**src/rtl/rom_arbiter_pkg.sv**
```systemverilog
// rom_arbiter_pkg
//   Shared constants for the boot-ROM arbiter:
//     - FSM state encodings ST_IDLE / ST_REQ / ST_WAIT
//     - owner encodings ARB_M0 (CPU fetch) / ARB_M1 (loader/debug)
//     - pick_owner(): round-robin selection between the two masters
package rom_arbiter_pkg;

    localparam logic [1:0] ST_IDLE = 2'd0;
    localparam logic [1:0] ST_REQ  = 2'd1;
    localparam logic [1:0] ST_WAIT = 2'd2;

    localparam logic ARB_M0 = 1'b0;
    localparam logic ARB_M1 = 1'b1;

    // A lone requester always wins; on a tie the round-robin pointer decides.
    function automatic logic pick_owner(input logic m0_want,
                                        input logic m1_want,
                                        input logic rr_ptr);
        if (m0_want && m1_want) begin
            return rr_ptr;
        end else if (m1_want) begin
            return ARB_M1;
        end else begin
            return ARB_M0;
        end
    endfunction

endpackage

```
**src/rtl/rom_arbiter.sv**
```systemverilog
// rom_arbiter
//   Shares the single-port boot ROM between two read masters (M0 = CPU
//   instruction fetch, M1 = loader/debug port). Round-robin arbitration,
//   one outstanding ROM access at a time, all handshakes active-low.
//
//   Optional feature macro: ROM_ARB_BURST_EN
//     When defined, an owner still holding its request at completion is
//     re-granted straight away (REQ again) up to MAX_BURST back-to-back
//     accesses before the other master gets a turn.
//
//   Handshake: a master drives req_ low with a stable address and holds it
//   until it sees its own rdy_ low for one cycle; rd_data is valid only in
//   that cycle. Dropping req_ early does not cancel an access in flight.
//
//   Ports
//     clk, reset         clock, synchronous active-low reset
//     m0_req_/m0_addr    M0 request and address;  m0_rdy_ M0 read done
//     m1_req_/m1_addr    M1 request and address;  m1_rdy_ M1 read done
//     rd_data            read data to both masters
//     rom_cs_/rom_as_    ROM chip select / address strobe (one-cycle pulse)
//     rom_addr           latched ROM address
//     rom_rd_data        ROM read data;  rom_rdy_ ROM ready (cycle after strobe)
//     dbg_state          current FSM state (ST_* encoding)
module rom_arbiter
    import rom_arbiter_pkg::*;
#(
    parameter int ADDR_W = 11,
    parameter int DATA_W = 32
`ifdef ROM_ARB_BURST_EN
    ,
    parameter int MAX_BURST = 4
`endif
) (
    input  logic              clk,
    input  logic              reset,
    input  logic              m0_req_,
    input  logic [ADDR_W-1:0] m0_addr,
    output logic              m0_rdy_,
    input  logic              m1_req_,
    input  logic [ADDR_W-1:0] m1_addr,
    output logic              m1_rdy_,
    output logic [DATA_W-1:0] rd_data,
    output logic              rom_cs_,
    output logic              rom_as_,
    output logic [ADDR_W-1:0] rom_addr,
    input  logic [DATA_W-1:0] rom_rd_data,
    input  logic              rom_rdy_,
    output logic [1:0]        dbg_state
);

    logic [1:0] state;
    logic       owner;
    logic       rr_ptr;

    logic       any_req;
    logic       grant;
    logic       done;

    assign any_req = ~m0_req_ | ~m1_req_;
    assign grant   = pick_owner(~m0_req_, ~m1_req_, rr_ptr);
    assign done    = (state == ST_WAIT) && ~rom_rdy_;

`ifdef ROM_ARB_BURST_EN
    localparam int BW = (MAX_BURST > 1) ? $clog2(MAX_BURST) : 1;
    localparam logic [BW-1:0] BURST_LAST = BW'(MAX_BURST - 1);

    logic [BW-1:0]     burst_cnt;
    logic              owner_req;
    logic [ADDR_W-1:0] owner_addr;

    assign owner_req  = (owner == ARB_M0) ? ~m0_req_ : ~m1_req_;
    assign owner_addr = (owner == ARB_M0) ? m0_addr : m1_addr;
`endif

    always_ff @(posedge clk) begin
        if (!reset) begin
            state    <= ST_IDLE;
            owner    <= ARB_M0;
            rr_ptr   <= ARB_M0;
            rom_addr <= '0;
`ifdef ROM_ARB_BURST_EN
            burst_cnt <= '0;
`endif
        end else begin
            case (state)
                ST_IDLE: begin
                    if (any_req) begin
                        owner    <= grant;
                        rom_addr <= (grant == ARB_M0) ? m0_addr : m1_addr;
                        state    <= ST_REQ;
                    end
                end
                ST_REQ: begin
                    state <= ST_WAIT;
                end
                ST_WAIT: begin
                    if (done) begin
`ifdef ROM_ARB_BURST_EN
                        if (owner_req && (burst_cnt < BURST_LAST)) begin
                            rom_addr  <= owner_addr;
                            burst_cnt <= burst_cnt + BW'(1);
                            state     <= ST_REQ;
                        end else begin
                            burst_cnt <= '0;
                            rr_ptr    <= ~owner;
                            state     <= ST_IDLE;
                        end
`else
                        rr_ptr <= ~owner;
                        state  <= ST_IDLE;
`endif
                    end
                end
                default: begin
                    state <= ST_IDLE;
                end
            endcase
        end
    end

    // Strobes and rdy_ are gated by reset so a response landing in the same
    // cycle reset is asserted is dropped rather than reported.
    assign rom_cs_   = ~((state == ST_REQ) && reset);
    assign rom_as_   = ~((state == ST_REQ) && reset);
    assign m0_rdy_   = ~(done && reset && (owner == ARB_M0));
    assign m1_rdy_   = ~(done && reset && (owner == ARB_M1));
    assign rd_data   = rom_rd_data;
    assign dbg_state = state;

endmodule
```
**config.mk**
```make
export PLATFORM = ihp-sg13g2
export DESIGN_NAME = rom_arbiter
export DESIGN_NICKNAME = d
export VERILOG_FILES = /design/src/rtl/rom_arbiter_pkg.sv /design/src/rtl/rom_arbiter.sv
export SDC_FILE = /design/constraint.sdc
export NUM_CORES = 1
export LEC_CHECK = 0
export BUFFER_PORTS_ARGS = -buffer_cell sg13g2_buf_2
export CAP_MARGIN = 0
export CORE_MARGIN = 24
export CORE_UTILIZATION = 35
export CTS_BUF_LIST = sg13g2_buf_16
export CTS_CLUSTER_SIZE = 4
export DETAILED_ROUTE_END_ITERATION = 7
export PLACE_DENSITY = 0.76
export REMOVE_ABC_BUFFERS = 1
export SLEW_MARGIN = 20
export SYNTH_ARGS = -nofsm -noshare
export SYNTH_HDL_FRONTEND = slang
export SYNTH_SLANG_ARGS = --single-unit
```
**constraint.sdc**
```tcl
create_clock -name clk -period 0.8 [get_ports clk]
set_input_delay 0.08 -clock clk [delete_from_list [all_inputs] [get_ports clk]]
set_output_delay 0.08 -clock clk [all_outputs]
set_load 0.05 [all_outputs]
```
==> run summary, run 1 <==
• 1264 — via count of the first global-routing pass
• 4 — count of TritonRoute iterations in the first routing pass
• 0 — number of antenna violations at the first check in global routing
• 0.153 ns — transition time at the pin with the least slew margin
• 0.553 — post-layout utilization of the core
• 0.533 — RePlAce Congestion
• 2 — H-Tree Level Count
• 18 — count of standard-cell rows
• 8.26 mm — global-route wire length before repair
• 0.939 — tightest slew margin relative to the limit
• 2.86 mm — wire length on Metal2
• 162 nW — leak pwr
• 2.62 mm — Metal3 wire length
• 15 — clock net sink count
• 166 um — Metal4 Routed Length
• 0 — total count of max-transition violations in the final report
• 19 — Netlist cell types
• 2 — buffers from clock root to sink, at most
• 6.09 — vias per cell
• 0.00805 V — worst IR drop on VDD
• 0.396 — proportion of synthesized chip area in sequential cells
• 0.83 ns — arrival time reported for the critical path endpoint
• 4930 sq um — Core Footprint
• 1080 nW/um^2 — power density cells
• 9 — largest net degree at the start of global routing
• 0 — number of remaining DRC errors
• 276 — final-layout fill cell count
• 108 — number of primary I/O pins
• 6.02 mm — final WL
• 2 — highest net fanout along the worst path
• 1144 — count of vias placed by the detailed router
• 121 um — die height
• 0.72 ns — CP required
• 248 — net count reported at finish
• 1100 MHz — highest achievable clock rate
• yes — RSZ-0062 raised after global routing
• 0.0547 — total global routing track utilization
• 13 — setup violators final
• 117 — drt first-iter violations
• 0 — number of nets with antenna violations after routing
• 121 um — horizontal die dimension
• 0.136 ns — worst hold slack after final layout
• in2reg — class of the tightest hold or removal check
• reg2out — critical path class
• 1 — Ys Warns
• 43 — count of input and output buffers
• 0 — count of endpoints failing hold in the final timing report
• sg13g2_dfrbpq_1 40%, sg13g2_a221oi_1 17%, sg13g2_buf_1 16%, sg13g2_nor2b_1 6.4%, sg13g2_o21ai_1 5.9% — leading cell types by total area after synthesis
• 0 — antenna fix cells
• sg13g2_dfrbpq_1 — cell taking the most area after synthesis
• 0 — number of max-fanout violations in the final report
• -0.0547 ns — setup slack after placement
• 0.376 — Initial Utilization
• 32.0 um — routed len/inst
• 0 — GR Overflow Total
• output port — category of the worst setup path capture point
• 13.5 sq um — average size of a mapped cell
• 0.000866 ns — Clock Skew
• 5 — total CTS buffers
• 14600 sq um — floorplan die area
• register — Worst Setup Start Kind
• 0.396 — area share of the leading cell type in the synthesized netlist
• -0.06 ns — register-to-register path setup slack
• 1.14 — Period Utilization, post-route
• 1850 sq um — post-synthesis instance area
• 0 — hold_buf cts
• 0 — Maximum Capacitance Violations
• -0.109 ns — fin worst setup slack
• sg13g2_buf_16 — clock root cell
• done — clock tree from TritonCTS
• 0.909 ns — time the final worst path needs with I/O delays and setup
• 137 — cell count after synthesis
• 0 — tapcells inserted
• 0.02 ns — clock input transition at the sequential cells of the worst setup and hold paths
• 0.13 ns — clock latency on the worst-skew pair
• finished, violations left — status
• 0.378 — fraction of final layout cells with drive strength greater than 1
• 15 — flop and latch count out of synthesis
• negative setup slack — failing checks
• 47.0% — area growth from synthesis to layout
• 4.81 mm — detailed-placement wirelength estimate
==> area by class of cell <==
type | count | area (sq um) | share of cell area
repair buffers | 75 | 860 | 0.316
flip-flops and latches | 15 | 738 | 0.271
multi-input cells | 64 | 715 | 0.262
clock buffers | 5 | 227 | 0.0832
tie cells | 15 | 109 | 0.0399
inverters | 13 | 70.8 | 0.0260
clock inverters | 1 | 5.44 | 0.00200
==> sequential cells by signal, summed over array words and instances (netlist names) <==
name,cells
rom_addr,11
dbg_state,2
owner,1
rr_ptr,1
==> synth_stat cells <==
| cell type | number |
|---|---|
| sg13g2_a21oi_1 | 3 |
| sg13g2_a221oi_1 | 22 |
| sg13g2_and2_1 | 2 |
| sg13g2_and3_1 | 1 |
| sg13g2_buf_1 | 40 |
| sg13g2_buf_2 | 2 |
| sg13g2_buf_4 | 2 |
| sg13g2_dfrbpq_1 | 15 |
| sg13g2_inv_1 | 13 |
| sg13g2_nand2_1 | 1 |
| sg13g2_nand3_1 | 1 |
| sg13g2_nand3b_1 | 1 |
| sg13g2_nor2_1 | 3 |
| sg13g2_nor2b_1 | 13 |
| sg13g2_nor3_1 | 1 |
| sg13g2_o21ai_1 | 12 |
| sg13g2_or2_1 | 3 |
| sg13g2_or3_1 | 1 |
| sg13g2_tiehi | 1 |
==> report_power, final <==
part / switching, mW / total [mW] / internal, mW
Combinational: 0.329 / 0.606 / 0.277
Clock: 0.281 / 1.19 / 0.911
Sequential: 0.0265 / 1.14 / 1.12
==> final timing paths <==
| path | start | to | cells after the start |
|---|---|---|---|
| hold reg to reg | rom_addr[8] | rom_addr[8] | 2 |
| setup / recovery | dbg_state[1] | m1_rdy_ | 5 |
| hold / removal | m0_addr[9] | rom_addr[9] | 3 |
| setup reg to reg | dbg_state[0] | rom_addr[2] | 4 |
==> routing by layer <==
| metal | track usage | part of all wire |
|---|---|---|
| Metal5 | 0.0142 | 0.062 |
| Metal4 | 0.00196 | 0.028 |
| Metal3 | 0.0887 | 0.43 |
| Metal2 | 0.115 | 0.48 |
==> critical path, stage by stage (launching register included) <==
cell and delay [ns]:
sg13g2_dfrbpq_1 0.18, sg13g2_buf_2 0.08, sg13g2_nor2b_2 0.10, sg13g2_and2_1 0.10
sg13g2_nand3_1 0.11, sg13g2_buf_8 0.12
==> layout by cell type, fill, tap and decap left out, types with 2 or more instances in the layout <==
cell type,n
sg13g2_inv_1,14
sg13g2_nor2b_2,2
sg13g2_a21oi_1,3
sg13g2_a221oi_1,22
sg13g2_buf_1,14
sg13g2_o21ai_1,12
sg13g2_buf_8,13
sg13g2_buf_16,5
sg13g2_tiehi,15
sg13g2_dfrbpq_1,13
sg13g2_buf_4,3
sg13g2_buf_2,45
sg13g2_nor2b_1,11
sg13g2_nor2_1,3
sg13g2_dfrbpq_2,2
sg13g2_or2_1,3
sg13g2_and2_1,2
==> cells by family (layout without fill, tap and decap cells) <==
| kind of cell | count (synthesis) | after routing | synth area share |
|---|---|---|---|
| buf+inv | 57 | 94 | 0.220 |
| compound gates | 37 | 37 | 0.246 |
| flops | 15 | 15 | 0.396 |
| simple gates | 27 | 27 | 0.134 |
| other cells | 1 | 15 | 0.00391 |
==> metrics by stage <==
stage               setup TNS (ns)  std cells  power [mW]  area (sq um)
floorplan                    -4.01        107        1.42          1620
global placement                 0        175        1.64          2280
detailed placement          -0.133        175        1.66          2280
CTS                         -0.243        185        2.91          2650
global route                 -1.46        188        3.05          2730
finish                      -0.620        188        2.94          2730
==> repair_timing <==
action,in CTS,in global routing
pin swaps,14,11
setup endpoints to repair,15,17
gates resized for setup,20,8
endpoints found under the hold margin,0,0
gates cloned,0,0
setup buffers,4,3
No activity file was read; power rests on OpenSTA's default activity.
==> run 2: changes to the inputs <==
--- a/config.mk
+++ b/config.mk
@@ -6,12 +6,13 @@
 export NUM_CORES = 1
 export LEC_CHECK = 0
+export ABC_AREA = 1
 export BUFFER_PORTS_ARGS = -buffer_cell sg13g2_buf_2
 export CAP_MARGIN = 0
 export CORE_MARGIN = 24
-export CORE_UTILIZATION = 35
+export CORE_UTILIZATION = 37
 export CTS_BUF_LIST = sg13g2_buf_16
 export CTS_CLUSTER_SIZE = 4
 export DETAILED_ROUTE_END_ITERATION = 7
-export PLACE_DENSITY = 0.76
+export PLACE_DENSITY = 0.77
 export REMOVE_ABC_BUFFERS = 1
 export SLEW_MARGIN = 20
==> constraint.sdc (replaced) <==
create_clock -name clk -period 0.8 [get_ports clk]
set_input_delay 0.08 -clock clk [delete_from_list [all_inputs] [get_ports clk]]
set_output_delay 0.08 -clock clk [all_outputs]
set_load 0.02 [all_outputs]
==> run 2 against run 1 <==
  * Synthesized cell count is 12% higher
  * Register-to-register slack better by 0.05 ns
  * The run still ends with negative setup slack unresolved
  * Critical path type is now reg2reg
  * Design area is 0.53% lower
  * Synthesized area is 11% higher
  * Largest power group unchanged
  * Via count is 10% lower
  * Sequential share of layout area is 0.15 points higher
  * Sequential cell count stayed put
  * Sequential power hardly changed
  * Routed wire length is 4.3% lower
==> run summary, run 2 <==
• finished, violations left — status
• negative setup slack — failing checks
• in2reg — class of the tightest hold or removal check
• 0.0137 ns — setup slack after placement
• 0 — total count of max-transition violations in the final report
• 1 — Ys Warns
• sg13g2_buf_2 — commonest non-fill, non-tap cell in the layout
• 2710 sq um — summed area of non-filler cells in the final layout
• 2 — buffer and inverter count on the worst path
• 3.21 mm — wire length on Metal2
• 2.89 mW — overall power consumption
• 0 — number of antenna violations at the first check in global routing
• 0.944 — tightest slew margin relative to the limit
• 0.00110 ns — Clock Skew
• 9 — largest net degree at the start of global routing
• 1026 — count of vias placed by the detailed router
• 0.20 ns — longest individual stage delay on the worst path
• 0.140 ns — transition time at the pin with the least slew margin
• 0.126 ns — worst hold slack after final layout
• 0 — GR Overflow Total
• sg13g2_dfrbpq_1 36%, sg13g2_buf_1 12%, sg13g2_nor2_2 6.9%, sg13g2_nand2_1 6.0%, sg13g2_buf_8 5.7% — leading cell types by total area after synthesis
• 7.83 mm — global-route wire length before repair
• 201 — Cell Count, Final, Fillers Out
• 0 — number of remaining DRC errors
• 123 um — die height
• 0.0132 V — worst IR drop on VDD
• 47 x sg13g2_buf_2, 16 x sg13g2_buf_1, 15 x sg13g2_nand2_1, 15 x sg13g2_tiehi — most frequent cells in the layout
• 15000 sq um — floorplan die area
• 0 — tapcells inserted
• 19 — count of standard-cell rows
• simple AND/OR/NAND/NOR gates — Top delay family on crit path
• 31.6% — area growth from synthesis to layout
• 5340 sq um — Core Footprint
• done — clock tree from TritonCTS
• 2.25 mm — Metal3 wire length
• 0 — antenna fix cells
• 1109 — via count of the first global-routing pass
• 4.42 mm — detailed-placement wirelength estimate
• 0.82 ns — CP required
• 0.385 — Initial Utilization
• 0.357 — proportion of synthesized chip area in sequential cells
• 261 — net count reported at finish
• rom_addr — Reg with most FFs
• 1.02 — Period Utilization, post-route
• 0 — count of endpoints failing hold in the final timing report
• 7 — highest net fanout along the worst path
• dbg_state[1] — CP Launch Point
• 4 — count of TritonRoute iterations in the first routing pass
• 0.0491 — total global routing track utilization
• 153 — cell count after synthesis
• register — category of the worst setup path capture point
• 33 x sg13g2_buf_1, 17 x sg13g2_nand2_1, 15 x sg13g2_dfrbpq_1 — commonest cells in the synthesized netlist
• 4 — setup violators final
• 53 — drt first-iter violations
• -0.0145 ns — fin worst setup slack
• 21 — Netlist cell types
• register — Worst Setup Start Kind
• 15 — clock net sink count
• sg13g2_buf_16 — clock root cell
• sg13g2_buf_1 — most frequent cell after synthesis
• reg2reg — critical path class
• 70 um — Metal4 Routed Length
• 2 — buffers from clock root to sink, at most
• 5.76 mm — final WL
• 2060 sq um — post-synthesis instance area
• 0 — Maximum Capacitance Violations
• 2290 sq um — area after detailed placement
• sg13g2_dfrbpq_2 — Max stage delay cell, worst path
• nor2_2, nand2_2, buf_8, buf_8, nor2_2, a21oi_2 — cell chain of the critical path
• m0_addr[1] — start point of the worst min-delay path
• Metal5 — top layer reached by signal wires
• 0 — number of max-fanout violations in the final report
• 0.462 — RePlAce Congestion
• 182 — count of placed standard cells including taps
• 0.814 ns — time the final worst path needs with I/O delays and setup
• 5.10 — vias per cell
• 0.357 — area share of the leading cell type in the synthesized netlist
• 0.13 ns — clock latency on the worst-skew pair
• 0.532 — fraction of final layout cells with drive strength greater than 1
• 1070 nW/um^2 — power density cells
• yes — RSZ-0062 raised after global routing
• 108 — number of primary I/O pins
• 123 um — horizontal die dimension
• 5 — total CTS buffers
• sg13g2_dfrbpq_1 — Most used DFF post-synth
• 11 — flip-flop count of the largest register after layout
• 28.6 um — routed len/inst
• 0.02 ns — clock input transition at the sequential cells of the worst setup and hold paths
• 0 — number of nets with antenna violations after routing
• 1230 MHz — highest achievable clock rate
• 0.83 ns — arrival time reported for the critical path endpoint
• 15 — flop and latch count out of synthesis
• 180 nW — leak pwr
• 43 — count of input and output buffers
• dbg_state[1] — startpoint of the worst register-to-register path
• 2 — H-Tree Level Count
• sg13g2_dfrbpq_1 — cell taking the most area after synthesis
• 13.5 sq um — average size of a mapped cell
[run 2: repair_timing]
item	in CTS	in global routing
setup buffers	6	8
endpoints found under the setup margin	4	15
gates resized for setup	3	14
pin swaps	3	10
hold buffers	0	0
[run 2: area by class of cell]
| type | instances | area (sq um) |
|---|---|---|
| Multi-Input combinational cell | 84 | 904 |
| Clock inverter | 1 | 5.44 |
| Tie cell | 15 | 109 |
| Inverter | 13 | 76.2 |
| Clock buffer | 5 | 227 |
| Timing Repair Buffer | 68 | 651 |
| Fill cell | 340 | 2630 |
| Sequential cell | 15 | 738 |
[run 2: power breakdown]
group | total (mW) | switching, mW | internal (mW)
clock | 1.19 | 0.279 | 0.911
combinational | 0.553 | 0.281 | 0.272
sequential | 1.15 | 0.0285 | 1.12
total | 2.89 | 0.588 | 2.31
[run 2: stage by stage]
stage	TNS (ns)	util
3_3_place_gp	0	0.429
5_1_grt	-0.530	0.507
2_1_floorplan	-1.66	-
6_report	-0.0304	0.507
4_1_cts	-0.0139	0.482
3_5_place_dp	0	0.429
[run 2: worst min-delay path, delay by kind of cell]
kind | cells | cell delay [ns]
buffers and inverters | 1 | 0.06
AND/OR/NAND/NOR | 1 | 0.04
AO/OA/AOI/OAI | 1 | 0.04
[run 2: path summary, 6_finish.rpt]
kind                                    end  slack, ns  cells after the start
worst min-delay path            rom_addr[1]       0.13                      3
worst min register to register       rr_ptr       0.32                      2
worst max register to register  rom_addr[1]      -0.01                      6
worst max-delay path            rom_addr[1]      -0.01                      6
[run 2: kinds of logic after synthesis]
group	share of synthesized area
AOI/OAI and AO/OA	0.0784
buffers and inverters	0.217
DFF	0.357
other	0.00352
and+or+nand+nor	0.344
[run 2: routing by layer]
metal | vias up | global-route usage
Metal5 | - | 0.00751
Metal3 | 35 | 0.0738
Metal4 | 16 | 0
Metal2 | 444 | 0.120
Metal1 | 531 | -
==> run 3: changes to the inputs <==
PLACE_DENSITY = 0.78   (was 0.77)
==> run 3 against run 2 <==
  * The run still ends with negative setup slack unresolved
  * Non-clock buffer count fell by 4
  * First-iteration DRC count fell by 1.9%
  * Critical path depth decreased by 2
  * Setup slack better by 0.013 ns
  * Critical path type is now reg2out
  * Largest cell class unchanged
==> run summary, run 3 (synthesis gave the netlist of run 2 again) <==
• finished, violations left — status
• negative setup slack — failing checks
• sg13g2_buf_2 — commonest non-fill, non-tap cell in the layout
• 0.131 ns — transition time at the pin with the least slew margin
• 0 — number of nets with antenna violations after routing
• 15000 sq um — floorplan die area
• 0.385 — Initial Utilization
• 338 — final-layout fill cell count
• sg13g2_buf_16 — clock root cell
• done — clock tree from TritonCTS
• output port — category of the worst setup path capture point
• 0.72 ns — arrival time reported for the critical path endpoint
• 1250 MHz — highest achievable clock rate
• 0.0491 — total global routing track utilization
• 2.80 mm — wire length on Metal2
• yes — RSZ-0062 raised after global routing
• 9 — largest net degree at the start of global routing
• 7.76 mm — global-route wire length before repair
• 2280 sq um — area after detailed placement
• 123 um — horizontal die dimension
• 4.55 mm — detailed-placement wirelength estimate
• 28.8 um — routed len/inst
• 0 — count of endpoints failing hold in the final timing report
• 0 — antenna fix cells
• 0.13 ns — clock latency on the worst-skew pair
• 0.948 — tightest slew margin relative to the limit
• 1080 nW/um^2 — power density cells
• 123 um — die height
• 1.00 — Period Utilization, post-route
• 108 — number of primary I/O pins
• 2 — count of TritonRoute iterations in the first routing pass
• 0 — number of remaining DRC errors
• 15 — clock net sink count
• 0 — number of antenna violations at the first check in global routing
• 5.68 mm — final WL
• 1001 — count of vias placed by the detailed router
• 183 nW — leak pwr
• -0.00122 ns — fin worst setup slack
• 0.72 ns — CP required
• 0 — Maximum Capacitance Violations
• 0.0119 V — worst IR drop on VDD
• 5 — total CTS buffers
• 0.488 — RePlAce Congestion
• 28.6% — area growth from synthesis to layout
• 5340 sq um — Core Footprint
• 43 — count of input and output buffers
• reg2out — critical path class
• 2650 sq um — summed area of non-filler cells in the final layout
• rom_addr — Reg with most FFs
• 183 — count of placed standard cells including taps
• 2 — H-Tree Level Count
• 0.538 — fraction of final layout cells with drive strength greater than 1
• 48 x sg13g2_buf_2, 15 x sg13g2_nand2_1, 15 x sg13g2_tiehi — most frequent cells in the layout
• 0 — tapcells inserted
• 0.02 ns — clock input transition at the sequential cells of the worst setup and hold paths
• 0 — number of max-fanout violations in the final report
• 11 — flip-flop count of the largest register after layout
• 0 — hold_buf cts
• register — Worst Setup Start Kind
• 257 — net count reported at finish
• 5.08 — vias per cell
• 0 — total count of max-transition violations in the final report
• 1131 — via count of the first global-routing pass
• 197 — Cell Count, Final, Fillers Out
• 0 — GR Overflow Total
• 55 um — Metal4 Routed Length
• 52 — drt first-iter violations
• 2 — buffers from clock root to sink, at most
• 3 — highest net fanout along the worst path
• 19 — count of standard-cell rows
• 894 sq um — area of combinational cells with multiple inputs
• 0.00110 ns — Clock Skew
• 1 — setup violators final
• 2.41 mm — Metal3 wire length
• in2reg — class of the tightest hold or removal check
• 738 sq um — area taken by flip-flops and latches
• 0.801 ns — time the final worst path needs with I/O delays and setup
-- run 3: repair_timing --
| item | 4_1_cts | 5_1_grt |
|---|---|---|
| pin swaps | 3 | 9 |
| gates resized for setup | 4 | 16 |
| setup endpoints to repair | 4 | 15 |
| setup buffers | 3 | 5 |
-- run 3: power breakdown --
group | internal, mW | switching [mW]
registers | 1.12 | 0.0302
logic | 0.253 | 0.271
clock network | 0.911 | 0.276
total | 2.29 | 0.576
-- run 3: final timing paths --
check	startpoint	endpoint	slack [ns]	cells past startpoint
max	dbg_state[1]	m0_rdy_	-0.001	4
min	m0_addr[1]	rom_addr[1]	0.13	3
max reg2reg	dbg_state[1]	rom_addr[5]	0.02	6
min reg2reg	rr_ptr	rr_ptr	0.31	2
-- run 3: area by class of cell --
class,instances,area share
multi-input cells,84,0.338
flip-flops and latches,15,0.279
repair buffers,64,0.226
clock buffers,5,0.0856
tie cells,15,0.0411
inverters,13,0.0288
clock inverters,1,0.00205
-- run 3: critical path: stages (launching register included) --
cell	delay (ns)
sg13g2_dfrbpq_2	0.20
sg13g2_inv_4	0.03
sg13g2_nor3_2	0.10
sg13g2_nand3b_1	0.13
sg13g2_buf_2	0.13
-- run 3: metrics by stage --
step / setup slack, ns / utilization / TNS [ns] / power (mW) / hold slack, ns
global placement: 0.0359 / 0.426 / 0 / 1.62 / 0.161
CTS: -0.0337 / 0.476 / -0.0347 / 2.83 / 0.127
global route: -0.0434 / 0.496 / -0.259 / 2.98 / 0.132
detailed placement: 0.00973 / 0.426 / 0 / 1.62 / 0.161
floorplan: -0.170 / - / -1.66 / 1.43 / 0.160
finish: -0.00122 / 0.496 / -0.00122 / 2.86 / 0.130
-- run 3: metal layers --
layer,track usage,up-vias,part of all wire
Metal1,-,527,-
Metal2,0.105,426,0.49
Metal3,0.0782,26,0.42
Metal4,0,22,0.0097
Metal5,0.0138,-,0.073
